File: src/rtl/fifo_pkg.sv
// fifo_pkg
//   Shared definitions for the dual-clock FIFO write-side and read-side
//   controllers.
//
//   FIFO_ADDR_WIDTH  default memory address width (DEPTH = 2**FIFO_ADDR_WIDTH)
//   FIFO_CODE_W      width of the generic pointer-code helpers below
//   bin2gray()       binary -> reflected Gray code
//   gray2bin()       reflected Gray code -> binary
//
//   The helpers operate on FIFO_CODE_W-bit vectors. Callers zero-extend a
//   narrower pointer on the way in and size-cast the result back down. Zero
//   upper bits map to zero upper bits in both directions, so this is exact
//   for any pointer width up to FIFO_CODE_W.
package fifo_pkg;

  localparam int unsigned FIFO_ADDR_WIDTH = 3;
  localparam int unsigned FIFO_CODE_W     = 32;

  typedef logic [FIFO_CODE_W-1:0] fifo_code_t;

  function automatic fifo_code_t bin2gray(input fifo_code_t bin);
    return bin ^ (bin >> 1);
  endfunction

  // Prefix XOR from the MSB downwards, done as log2(FIFO_CODE_W) shift steps
  function automatic fifo_code_t gray2bin(input fifo_code_t gray);
    fifo_code_t bin;
    bin = gray;
    bin = bin ^ (bin >> 1);
    bin = bin ^ (bin >> 2);
    bin = bin ^ (bin >> 4);
    bin = bin ^ (bin >> 8);
    bin = bin ^ (bin >> 16);
    return bin;
  endfunction

endpackage : fifo_pkg

File: src/rtl/fifo_ptr_sync.sv
// fifo_ptr_sync
//   Multi-flop synchroniser for a Gray-coded pointer crossing into the
//   local clock domain. Gray coding guarantees at most one bit is in flight,
//   so the captured value is always either the old or the new pointer.
//
//   Parameters
//     WIDTH   pointer width
//     STAGES  number of flop stages (2 or more)
//   Ports
//     clk     destination-domain clock
//     rst_n   asynchronous active-low reset, clears every stage
//     d       asynchronous pointer from the other domain
//     q       synchronised pointer, STAGES clock edges after d
module fifo_ptr_sync #(
  parameter int unsigned WIDTH  = 4,
  parameter int unsigned STAGES = 2
) (
  input  logic             clk,
  input  logic             rst_n,
  input  logic [WIDTH-1:0] d,
  output logic [WIDTH-1:0] q
);

  logic [WIDTH-1:0] stage [STAGES];

  always_ff @(posedge clk or negedge rst_n) begin
    if (!rst_n) begin
      for (int unsigned i = 0; i < STAGES; i++) begin
        stage[i] <= '0;
      end
    end else begin
      stage[0] <= d;
      for (int unsigned i = 1; i < STAGES; i++) begin
        stage[i] <= stage[i-1];
      end
    end
  end

  assign q = stage[STAGES-1];

endmodule : fifo_ptr_sync

File: src/rtl/fifo_wr_ctrl.sv
// fifo_wr_ctrl
//   Write-side controller of the dual-clock FIFO. Owns the write pointer and
//   memory write address, publishes the registered Gray write pointer to the
//   read domain, synchronises the read domain's Gray pointer and produces the
//   registered full flag. Single clock domain (WR_CLK).
//
//   Optional build macro: FIFO_WR_ALMOST_FULL_EN
//     defined   -> adds the WR_ALMOST_FULL port and Gray->binary fill logic
//     undefined -> port and logic absent, all other behaviour identical
//
//   Parameters
//     ADDR_WIDTH   memory address bits, DEPTH = 2**ADDR_WIDTH (min 2)
//     SYNC_STAGES  read-pointer synchroniser depth (2 or more)
//     AF_LEVEL     almost-full threshold in entries (almost-full build only)
//   Ports
//     WR_CLK          write-domain clock
//     WR_RST          asynchronous active-low reset
//     WR_INC          write request from the producer
//     GRAY_RD_PTR     Gray read pointer from the read domain (asynchronous)
//     WR_ADDR         memory write address
//     WR_EN_MEM       memory write enable (WR_INC & ~WR_FULL, combinational)
//     GRAY_WR_PTR     registered Gray write pointer to the read domain
//     WR_FULL         registered FIFO-full flag
//     WR_ALMOST_FULL  registered almost-full flag (almost-full build only)
module fifo_wr_ctrl
  import fifo_pkg::*;
#(
  parameter int unsigned ADDR_WIDTH  = FIFO_ADDR_WIDTH,
  parameter int unsigned SYNC_STAGES = 2,
  parameter int unsigned AF_LEVEL    = 6
) (
  input  logic                  WR_CLK,
  input  logic                  WR_RST,
  input  logic                  WR_INC,
  input  logic [ADDR_WIDTH:0]   GRAY_RD_PTR,
  output logic [ADDR_WIDTH-1:0] WR_ADDR,
  output logic                  WR_EN_MEM,
  output logic [ADDR_WIDTH:0]   GRAY_WR_PTR,
  output logic                  WR_FULL
`ifdef FIFO_WR_ALMOST_FULL_EN
  ,
  output logic                  WR_ALMOST_FULL
`endif
);

  localparam int unsigned PTR_W = ADDR_WIDTH + 1;

  typedef logic [PTR_W-1:0] ptr_t;

  ptr_t wr_ptr;      // binary write pointer, MSB is the wrap bit
  ptr_t gray_ptr;    // registered Gray copy of wr_ptr
  logic full_q;

  ptr_t rq_sync;     // read pointer in the write domain (Gray)
  logic accept;
  ptr_t next_bin;
  ptr_t next_gray;
  ptr_t full_match;
  logic full_next;

  // Read-pointer synchroniser
  fifo_ptr_sync #(
    .WIDTH  (PTR_W),
    .STAGES (SYNC_STAGES)
  ) u_rd_ptr_sync (
    .clk   (WR_CLK),
    .rst_n (WR_RST),
    .d     (GRAY_RD_PTR),
    .q     (rq_sync)
  );

  // Next-pointer and full evaluation
  always_comb begin
    accept    = WR_INC & ~full_q;
    next_bin  = wr_ptr + ptr_t'(accept);
    next_gray = ptr_t'(bin2gray(fifo_code_t'(next_bin)));

    // Full when the next write pointer sits exactly one lap ahead of the
    // synchronised read pointer; in Gray code that is the read pointer with
    // its top two bits inverted.
    full_match = {~rq_sync[ADDR_WIDTH:ADDR_WIDTH-1], rq_sync[ADDR_WIDTH-2:0]};
    full_next  = (next_gray == full_match);
  end

  // Pointer and flag registers. The flag is re-evaluated on every edge, not
  // only on writes, so it clears once a read-side pop reaches rq_sync.
  always_ff @(posedge WR_CLK or negedge WR_RST) begin
    if (!WR_RST) begin
      wr_ptr   <= '0;
      gray_ptr <= '0;
      full_q   <= 1'b0;
    end else begin
      wr_ptr   <= next_bin;
      gray_ptr <= next_gray;
      full_q   <= full_next;
    end
  end

`ifdef FIFO_WR_ALMOST_FULL_EN
  ptr_t rbin;
  ptr_t fill;
  logic af_next;
  logic af_q;

  // Fill level against the pessimistic (late) read pointer, modulo 2**PTR_W
  always_comb begin
    rbin    = ptr_t'(gray2bin(fifo_code_t'(rq_sync)));
    fill    = next_bin - rbin;
    af_next = (32'(fill) >= AF_LEVEL);
  end

  always_ff @(posedge WR_CLK or negedge WR_RST) begin
    if (!WR_RST) begin
      af_q <= 1'b0;
    end else begin
      af_q <= af_next;
    end
  end

  assign WR_ALMOST_FULL = af_q;
`endif

  assign WR_ADDR     = wr_ptr[ADDR_WIDTH-1:0];
  assign WR_EN_MEM   = accept;
  assign GRAY_WR_PTR = gray_ptr;
  assign WR_FULL     = full_q;

endmodule : fifo_wr_ctrl

File: config.mk
export PLATFORM = asap7
export DESIGN_NAME = fifo_wr_ctrl
export DESIGN_NICKNAME = d
export VERILOG_FILES = /design/src/rtl/fifo_pkg.sv /design/src/rtl/fifo_ptr_sync.sv /design/src/rtl/fifo_wr_ctrl.sv
export SDC_FILE = /design/constraint.sdc
export NUM_CORES = 1
export LEC_CHECK = 0
export ABC_AREA = 1
export BUFFER_PORTS_ARGS = -buffer_cell BUFx2_ASAP7_75t_R
export CAP_MARGIN = 20
export CORE_ASPECT_RATIO = 1.4
export CORE_UTILIZATION = 40
export CORNER = BC
export CTS_CLUSTER_DIAMETER = 10
export DETAILED_ROUTE_END_ITERATION = 8
export PLACE_DENSITY = 0.67
export SETUP_SLACK_MARGIN = 5.0
export SYNTH_ARGS = -nofsm -noshare
export SYNTH_HDL_FRONTEND = slang
export SYNTH_SLANG_ARGS = --single-unit
File: constraint.sdc
# times in ps, capacitances in fF
create_clock -name WR_CLK -period 356 [get_ports WR_CLK]
set_clock_uncertainty 20 [all_clocks]
set_input_delay 35.6 -clock WR_CLK [delete_from_list [all_inputs] [get_ports WR_CLK]]
set_output_delay 35.6 -clock WR_CLK [all_outputs]
set_load 5 [all_outputs]
## Word level (Yosys, flattened, before mapping)

Cells that the tools add are included.

| cells by class | value |
|---|---|
| add/subtract/negate cells | 1 |
| eq/ne operators | 1 |
| bitwise gates (word level) | 4 |

Operator list:

| operator | number |
|---|---|
| $add 4x1->4 | 1 |
| $eq 4x4->1 | 1 |
| $xor 4x3->4 | 1 |
| $not 2->2 | 1 |
| $and 1x1->1 | 1 |
| $not 1->1 | 1 |

| storage, ports and cells | value |
|---|---|
| register bits after elaboration | 17 |
| input bits | 7 |
| output and inout port bits | 9 |
| word-level logic and storage cells | 11 |

## Depth between registers and ports, before layout

Gate-level depths: netlist of run 1.

| logic depth | value |
|---|---|
| depth after elaboration | 5 |
| gate-level depth with buffers | 7 |

## Modules after synthesis

Synthesis of run 1 repeated with hierarchy kept, for this count alone.

| unflattened totals | value |
|---|---|
| cell total of the unflattened synthesis | 86 |
| area, all modules | 12.845 um2 |

Modules (own cells, without submodules):

| module | instances | cells an instance | area an instance (um2) |
|---|---|---|---|
| fifo_wr_ctrl | 1 | 65 | 8.894 |
| fifo_ptr_sync | 1 | 21 | 3.951 |

## Least setup slack after synthesis of run 1

No wires, ideal clock.

| timing | value |
|---|---|
| path kind | flip-flop to flip-flop |
| from | reg full_q (netlist: WR_FULL) |
| to | reg full_q (netlist: WR_FULL) |
| arrival | 164.8 ps |
| slack | 156.2 ps |
| cell stages (with the launch flop) | 8 |
| clock period less this slack | 199.8 ps |
| path through | DFFASRHQNx1 -> NAND2x2 -> NOR2x2 -> AOI21x1 -> NAND2x1 -> AOI21x1 -> NOR2x2 -> NOR3x2 |

| between the ends | value |
|---|---|
| longest elaborated chain between the ends | 5 |

Ends and longest elaborated chain:

| what | line | text |
|---|---|---|
| start, declared | fifo_wr_ctrl.sv:52 | `logic full_q;` |
| start signal, assigned | fifo_wr_ctrl.sv:95 | `full_q <= full_next;` |
| $not 1->1 | fifo_wr_ctrl.sv:74 | `accept = WR_INC & ~full_q;` |
| $and 1x1->1 | fifo_wr_ctrl.sv:74 |  |
| $add 4x1->4 | fifo_wr_ctrl.sv:75 | `next_bin = wr_ptr + ptr_t'(accept);` |
| $xor 4x3->4 | fifo_pkg.sv:22 | `return bin ^ (bin >> 1);` |
| $eq 4x4->1 | fifo_wr_ctrl.sv:82 | `full_next = (next_gray == full_match);` |
| net full_next | fifo_wr_ctrl.sv:59 | `logic full_next;` |

The timed path passes the listed nets, and every way through them passes these cells.

## Final worst setup path of run 1

Same ends and word-level chain as after synthesis.

==> flow_summary.ini, run 1 <==
[setup_path]
path_max_fanout = 7
cp.required_ps = 356
endpoint_kind = flip-flop
worstPathArrival_ps = 214
critPathLaunchType = flip-flop
worstSetupPathType = reg2reg

[drt]
drt-m2-wl_um = 53
wl_per_cell_um = 1.07
vias = 743
drt_iter0_markers = 15
wl_m4_um = 16
ant_nets = 0
wl_um = 177
drc = 0
dr.pass1.iters = 2
vias_per_cell = 4.50
wl_m3_um = 103

[power]
irDropWorstVdd_mv = 8.29
clockPowerShare_pct = 9.2
powerDensity_nw_per_um2 = 20800
comb_power_share_pct = 55.6
p_switching_uw = 170
p_int_uw = 164
sequentialPowerShare_pct = 35.2
swShare_pct = 50.9
power_leakage_nw = 6.50

[final_layout]
regArea_um2 = 6.07
drive_gt1_share_pct = 33.6
mostFrequentLayoutCells = 29 x BUFx2, 16 x DFFASRHQNx1, 16 x TIEHIx1, 16 x INVx1, 8 x AOI21x1
utilization_pct = 55.8
fill_cells = 158
multiInputGateArea_um2 = 4.97
nets = 128
layout_commonest_cell = BUFx2
area_delta_synth_final_pct = 31.7
antenna_cells = 0

[timing]
period_minus_slack_ps = 214
setup_viol = 0
rsz0062_at_grt = false
drv_slew = 0
fmax_mhz = 4660
post-route-period-util_pct = 60.2
setup_tns_ps = 0
final_hold_viol_count = 0
worst_slew_pin_slew_ps = 78.6
relSlewSlack_pct = 75.4

[global_route]
grt_usage_pct = 4.23
grt_start_max_net_pins = 10
first_global_vias = 763
globalRouteOverflowTotal = 0
grt_pass1_wl_um = 303

[placement]
io_buffers = 15
routabilityCongestion = 0.465
hpwl_um = 145

[cts]
clockRootBuffer = BUFx2
path_clk_slew_ps = 19
tritoncts = done
clk_latency_ps = 31
cts_made_buffers = 3
clock_sinks = 16
htreeDepth = 1
cts_resized = 0
cts_setup_buffers = 0
hold_buffers = 11
cts.path.max_buffers = 2

[die]
ios = 16
die_w_um = 6.67
core_um2 = 28.8
start_util_pct = 42.4
die-area_um2 = 56.9
std_cell_rows = 23
die_height_um = 8.54

[yosys]
ys_seq_elements = 16
yosysWarnings = 1
synth_area_um2 = 12.2
avgSynthCellArea_um2 = 0.159
syn_inst = 77
ys_types = 20
yosysSeqAreaShare_pct = 49.6

[run_status]
status = completed

[job]
maxCapViolCount = 0

[worst_hold_path]
hold_class = in2async
-- registers in the layout, indices dropped and copies added (netlist names) --
register and cells:
GRAY_WR_PTR 4, u_rd_ptr_sync.q 4, WR_FULL 1, u_rd_ptr_sync.stage 4
wr_ptr 3
-- cell usage after synthesis, drive strengths merged --
cell type	instances	area share (%)
NOR3	2	3.7
NOR2	4	3.8
XOR2	1	1.3
TIEHI	1	0.36
AOI211	2	2.9
DFFASRHQN	16	50
OAI21	7	6.7
NAND2	9	7.4
AND2	1	0.72
XNOR2	1	1.3
BUF	2	1.9
NAND3	4	5.3
AOI21	8	7.6
INV	19	7.4
-- cell type report --
| cell class | instances | area share, % |
|---|---|---|
| Sequential cell | 16 | 37.7 |
| Multi-Input combinational cell | 39 | 30.9 |
| Tap cell | 46 | 8.33 |
| Inverter | 19 | 5.62 |
| Clock buffer | 3 | 1.36 |
| Tie cell | 16 | 4.35 |
| Timing Repair Buffer | 26 | 11.8 |
-- per-stage QoR --
step	area (um^2)	setup slack [ps]	hold slack (ps)	power (mW)	cells
finish	16.1	142	3.86	0.334	165
global route	16.1	135	3.13	0.347	165
CTS	16.1	141	3.46	0.337	165
detailed placement	15.1	143	11.7	0.304	151
global placement	15.1	145	11.1	0.302	151
floorplan	12.9	156	-1.30	0.279	92
-- power by group through the flow --
stage          Clock, mW  Sequential (mW)  Combinational, mW
2_1_floorplan          0            0.101              0.178
3_3_place_gp           0            0.119              0.183
3_5_place_dp           0            0.120              0.185
4_1_cts           0.0316            0.118              0.188
5_1_grt           0.0336            0.119              0.194
6_report          0.0309            0.117              0.186
-- path summary, 6_finish.rpt --
| kind | startpoint | endpoint | slack, ps | depth (start not counted) |
|---|---|---|---|---|
| worst max register to register | WR_FULL$_DFF_PN0_ | WR_FULL$_DFF_PN0_ | 142 | 7 |
| max in group asynchronous | WR_RST | GRAY_WR_PTR[0]$_DFF_PN0_ | 274 | 4 |
| worst min-delay path | WR_RST | u_rd_ptr_sync.stage[7]$_DFF_PN0_ | 4 | 3 |
| worst min register to register | u_rd_ptr_sync.stage[5]$_DFF_PN0_ | u_rd_ptr_sync.q[1]$_DFF_PN0_ | 12 | 1 |
| worst max-delay path | WR_FULL$_DFF_PN0_ | WR_FULL$_DFF_PN0_ | 142 | 7 |
| min in group WR_CLK | GRAY_RD_PTR[2] | u_rd_ptr_sync.stage[6]$_DFF_PN0_ | 5 | 3 |
-- routing by layer --
metal	vias up	track usage (%)	share of wire, %
M6	0	0	0
M3	31	10.3	58
M4	8	2.05	9.0
M2	403	6.92	30
M7	-	0	0
M1	301	-	-
M5	0	0.996	2.3
-- logic make-up after synthesis --
group	after synthesis	synth area share [%]
xor gates and xnor gates	2	2.63
and+or+nand+nor	20	20.9
AOI/OAI and AO/OA	17	17.2
other	1	0.358
DFF	16	49.6
buffers and inverters	21	9.31
-- worst max-delay path, stage by stage, from the launching register on --
cell and delay [ps]:
DFFASRHQNx1 61, NAND2x2 31, NOR2x2 17, AOI21x1 24, NAND2x1 12, AOI21x1 14
NOR2x2 13, NOR3x2 8
No activity file was read; power rests on OpenSTA's default activity.
==> inputs of run 2 (changes only) <==
--- a/config.mk
+++ b/config.mk
@@ -13,7 +13,7 @@
 export CORNER = BC
 export CTS_CLUSTER_DIAMETER = 10
 export DETAILED_ROUTE_END_ITERATION = 8
-export PLACE_DENSITY = 0.67
+export PLACE_DENSITY = 0.69
 export SETUP_SLACK_MARGIN = 5.0
 export SYNTH_ARGS = -nofsm -noshare
 export SYNTH_HDL_FRONTEND = slang
==> constraint.sdc (replaced) <==
# times in ps, capacitances in fF
create_clock -name WR_CLK -period 176 [get_ports WR_CLK]
set_clock_uncertainty 20 [all_clocks]
set_input_delay 17.6 -clock WR_CLK [delete_from_list [all_inputs] [get_ports WR_CLK]]
set_output_delay 17.6 -clock WR_CLK [all_outputs]
set_load 5 [all_outputs]
==> run 2 against run 1 <==
  * The run now ends with negative setup slack unresolved
  * Critical endpoint unchanged
  * Sequential power rose by 70%
  * Total power rose to 2.5 times the previous value
  * Maximum frequency is 16% higher
  * Combinational power grew to 3.1 times the previous value
  * Highest routed layer unchanged
==> flow_summary.ini, run 2 (synthesis results as in run 1) <==
[cts]
clock_sinks = 16
cts.path.max_buffers = 2
clockRootBuffer = BUFx2
path_clk_slew_ps = 19
clk_latency_ps = 31
cts_made_buffers = 3
tritoncts = done
htreeDepth = 1

[final_layout]
mostFrequentLayoutCells = 34 x BUFx2, 17 x BUFx3, 16 x DFFASRHQNx1, 16 x TIEHIx1, 13 x INVx1
antenna_cells = 0
drive_gt1_share_pct = 50.0
layout_commonest_cell = BUFx2
area_delta_synth_final_pct = 59.5
instances_no_fill = 196
utilization_pct = 67.6
nets = 159

[drt]
wl_m4_um = 15
dr.pass1.iters = 3
wl_m3_um = 118
drc = 0
ant_nets = 0
vias_per_cell = 4.43
vias = 869
wl_um = 205
wl_per_cell_um = 1.05
drt-m2-wl_um = 60
drt_iter0_markers = 4

[timing]
fmax_mhz = 5410
rsz0062_at_grt = true
worst_hold_slack_ps = 2.70
setup_viol = 2
relSlewSlack_pct = 84.4
drv_slew = 0
final_hold_viol_count = 0
fin_ws_ps = -8.98
worst_slew_pin_slew_ps = 50.1
period_minus_slack_ps = 185
post-route-period-util_pct = 105

[global_route]
first_global_vias = 901
grt_start_max_net_pins = 17
globalRouteOverflowTotal = 0
grt_usage_pct = 5.30
grt_pass1_wl_um = 367

[die]
start_util_pct = 42.4
die-area_um2 = 56.9
die_height_um = 8.54
die_w_um = 6.67
std_cell_rows = 23
core_um2 = 28.8
ios = 16

[placement]
routabilityCongestion = 0.482
place_inst = 170
place_ws_ps = -6.98
io_buffers = 15
hpwl_um = 161

[power]
clockPowerShare_pct = 7.5
p_int_uw = 455
comb_power_share_pct = 68.9
sequentialPowerShare_pct = 23.6
irDropWorstVdd_mv = 18.8
powerDensity_nw_per_um2 = 43200
p_switching_uw = 387
power_leakage_nw = 9.66
swShare_pct = 46.0

[setup_path]
worstSetupPathType = reg2reg
rrSetupSlack_ps = -9
path_max_fanout = 4
cp.required_ps = 176
endpoint_kind = flip-flop
regToRegStartpoint = WR_FULL$_DFF_PN0_
worstRegToRegCells = 8
critPathLaunchType = flip-flop
rr_endpoint = WR_FULL$_DFF_PN0_
worstPathArrival_ps = 185

[job]
maxCapViolCount = 0

[run_status]
status = complete, but fails checks
violations = negative setup slack

[worst_hold_path]
hold_class = in2async
-- run 2: cell types whose count changed in the layout (fill, tap and decap cells not counted) --
cell / delta
INVx3: +2
NOR3x1: -1
BUFx6f: +9
BUFx2: +5
INVx4: +1
INVx1: -3
NOR3x2: +1
BUFx3: +17
-- run 2: stage by stage --
step | TNS [ps] | area [um^2] | total power [mW]
2_1_floorplan | -22.4 | 12.9 | 0.564
3_3_place_gp | -4.23 | 16.9 | 0.725
3_5_place_dp | -6.98 | 16.9 | 0.730
4_1_cts | -13.8 | 19.4 | 0.843
5_1_grt | -31.7 | 19.5 | 0.873
6_report | -13.9 | 19.5 | 0.842
-- run 2: layer usage --
layer  track usage (%)  vias up  share of wire (%)
M1                   -      362                  -
M2                8.58      459                 29
M3                12.4       36                 58
M7                   0        -                  0
M5                2.91        0                5.4
M4                1.75       12                7.3
M6                   0        0                  0
-- run 2: what timing repair did --
action | CTS | global route
endpoints found under the setup margin | 5 | 7
pin swaps | 8 | 2
resized for setup | 20 | 3
setup buffers | 4 | 0
endpoints found under the hold margin | 20 | 0
hold buffers | 19 | 0
-- run 2: cell type report --
cell class	instances	area (um^2)
Clock buffer	3	0.219
Fill cell	148	9.35
Inverter	19	1.01
Multi-Input combinational cell	39	5.10
Sequential cell	16	6.07
Tap cell	46	1.34
Tie cell	16	0.700
Timing Repair Buffer	57	5.06
-- run 2: how the worst max path moves through the flow --
stage                 startpoint                end  slack (ps)  depth (start not counted)
6_report       WR_FULL$_DFF_PN0_  WR_FULL$_DFF_PN0_          -9                          8
2_1_floorplan  WR_FULL$_DFF_PN0_  WR_FULL$_DFF_PN0_         -22                          7
5_1_grt        WR_FULL$_DFF_PN0_  WR_FULL$_DFF_PN0_         -15                          8
4_1_cts        WR_FULL$_DFF_PN0_          WR_EN_MEM          -7                          5
3_5_place_dp   WR_FULL$_DFF_PN0_  WR_FULL$_DFF_PN0_          -7                          7
3_3_place_gp   WR_FULL$_DFF_PN0_  WR_FULL$_DFF_PN0_          -4                          7
-- run 2: power by group through the flow --
stage               logic [mW]  registers (mW)  clock network (mW)
global route             0.603           0.201              0.0689
floorplan                0.359           0.205                   0
CTS                      0.578           0.199              0.0660
detailed placement       0.527           0.203                   0
finish                   0.580           0.199              0.0632
global placement         0.523           0.202                   0
-- run 2: worst max-delay path, stage by stage, from the launching register on --
cell,delay (ps)
DFFASRHQNx1,51
NAND2x2,12
BUFx6f,15
BUFx6f,14
OAI21x1,15
NAND2x1,12
AOI21x1,11
OAI21x1,13
NOR3x2,8
==> inputs of run 3 (changes only) <==
--- a/config.mk
+++ b/config.mk
@@ -13,7 +13,7 @@
 export CORNER = BC
 export CTS_CLUSTER_DIAMETER = 10
 export DETAILED_ROUTE_END_ITERATION = 8
-export PLACE_DENSITY = 0.69
+export REMOVE_ABC_BUFFERS = 1
 export SETUP_SLACK_MARGIN = 5.0
 export SYNTH_ARGS = -nofsm -noshare
 export SYNTH_HDL_FRONTEND = slang
==> run 3 against run 2 <==
  * The flow still finishes with violations (negative setup slack)
  * Design area is 6.2% higher
  * Sequential power is 3% lower
  * Via count is 2.2% higher
  * Global-route usage is 0.18 points higher
  * Flip-flop and latch count stayed put
  * Largest power group unchanged
  * First-iteration DRC count is 50% higher
  * Highest routed layer unchanged
  * Utilization is 4.2 points higher
==> flow_summary.ini, run 3 (synthesis results as in run 1) <==
[die]
core_um2 = 28.8
die_height_um = 8.54
start_util_pct = 42.4
die-area_um2 = 56.9
die_w_um = 6.67
ios = 16
std_cell_rows = 23

[placement]
io_buffers = 15
placed_area_um2 = 17.2
routabilityCongestion = 0.476
place_ws_ps = -7.92
hpwl_um = 156

[setup_path]
endpoint_kind = flip-flop
slowest_stage = DFFASRHQNx1
worstPathArrival_ps = 182
worstRegToRegCells = 6
cp.required_ps = 177
crit_chain = BUFx3 > NAND3x2 > OAI21x1 > NAND2x1 > XNOR2x2 > NOR3x2
path_max_fanout = 2
worstSetupPathType = reg2reg
regToRegStartpoint = WR_FULL$_DFF_PN0_
cp_slowest_stage_delay_ps = 52
critPathLaunchType = flip-flop
rrSetupSlack_ps = -4
cp-startpoint = WR_FULL$_DFF_PN0_

[run_status]
status = complete, but fails checks
violations = negative setup slack

[cts]
htreeDepth = 1
cts.path.max_buffers = 2
clock_sinks = 16
cts_made_buffers = 3
clk_latency_ps = 32
tritoncts = done
path_clk_slew_ps = 21
clockRootBuffer = BUFx2

[timing]
fmax_mhz = 5540
drv_slew = 0
post-route-period-util_pct = 102
period_minus_slack_ps = 180
relSlewSlack_pct = 84.3
worst_slew_pin_slew_ps = 50.2
fin_ws_ps = -4.39
final_hold_viol_count = 0
setup_viol = 1
rsz0062_at_grt = true

[drt]
drc = 0
ant_nets = 0
wl_m3_um = 127
wl_m4_um = 9
vias = 888
wl_um = 216
dr.pass1.iters = 2
drt-m2-wl_um = 67
vias_per_cell = 4.33
wl_per_cell_um = 1.05
drt_iter0_markers = 6

[final_layout]
nets = 167
drive_gt1_share_pct = 54.1
layout_commonest_cell = BUFx2
antenna_cells = 0
utilization_pct = 71.8
area_delta_synth_final_pct = 69.5
final_area_um2 = 20.7
mostFrequentLayoutCells = 32 x BUFx2, 23 x BUFx3, 16 x DFFASRHQNx1, 16 x TIEHIx1

[job]
maxCapViolCount = 0

[global_route]
grt_start_max_net_pins = 17
grt_pass1_wl_um = 374
first_global_vias = 940
grt_usage_pct = 5.47
globalRouteOverflowTotal = 0

[power]
clockPowerShare_pct = 9.5
p_switching_uw = 416
swShare_pct = 42.7
power_leakage_nw = 10.8
powerDensity_nw_per_um2 = 47100
sequentialPowerShare_pct = 19.8
irDropWorstVdd_mv = 25.0
comb_power_share_pct = 70.8
p_int_uw = 559
p_total_uw = 975

[worst_hold_path]
hold_class = in2async
-- run 3: cell type report --
cell class,count,area [um^2]
Clock buffer,4,0.394
Inverter,19,1.05
Fill cell,155,8.14
Tap cell,46,1.34
Timing Repair Buffer,65,5.99
Tie cell,16,0.700
Multi-Input combinational cell,39,5.16
Sequential cell,16,6.07
-- run 3: worst max-delay path: cells and delay by family, from the launching register on --
kind,cells,cell delay [ps]
AOI/OAI and AO/OA,1,9
buffers and inverters,1,22
and+or+nand+nor,3,36
xor gates and xnor gates,1,30
DFF,1,52
-- run 3: power by group through the flow --
| stage | sequential (mW) | combinational [mW] | clock [mW] |
|---|---|---|---|
| 3_5_place_dp | 0.200 | 0.562 | 0 |
| 6_report | 0.193 | 0.690 | 0.0924 |
| 5_1_grt | 0.194 | 0.719 | 0.0979 |
| 2_1_floorplan | 0.236 | 0.310 | 0 |
| 3_3_place_gp | 0.200 | 0.558 | 0 |
| 4_1_cts | 0.193 | 0.659 | 0.0932 |
-- run 3: worst paths after layout --
path                                                          to
worst max-delay path                           WR_FULL$_DFF_PN0_
worst min-delay path            u_rd_ptr_sync.stage[5]$_DFF_PN0_
worst max register to register                 WR_FULL$_DFF_PN0_
worst min register to register      u_rd_ptr_sync.q[1]$_DFF_PN0_
max in group asynchronous                    wr_ptr[0]$_DFF_PN0_
min in group WR_CLK                     GRAY_WR_PTR[0]$_DFF_PN0_
-- run 3: per-stage QoR --
step | instances | hold slack (ps) | TNS [ps]
2_1_floorplan | 90 | -19.3 | -32.3
5_1_grt | 205 | 3.72 | -16.8
3_5_place_dp | 172 | -1.28 | -7.92
3_3_place_gp | 172 | -1.33 | -5.99
6_report | 205 | 3.09 | -4.39
4_1_cts | 203 | 2.60 | -2.85
-- run 3: timing repair --
item                       CTS  global route
pin swaps                    7             5
hold endpoints to repair    20             0
hold buffers                19             0
setup endpoints to repair    6             9
resized for setup           22             9
setup buffers                8             5
-- run 3: per-layer routing --
metal / GRT usage (%) / up-vias / part of all wire, %
M3: 12.9 / 26 / 59
M7: 0 / - / 0
M1: - / 379 / -
M2: 8.74 / 470 / 31
M5: 3.30 / 0 / 5.6
M6: 0 / 0 / 0
M4: 1.44 / 13 / 4.2
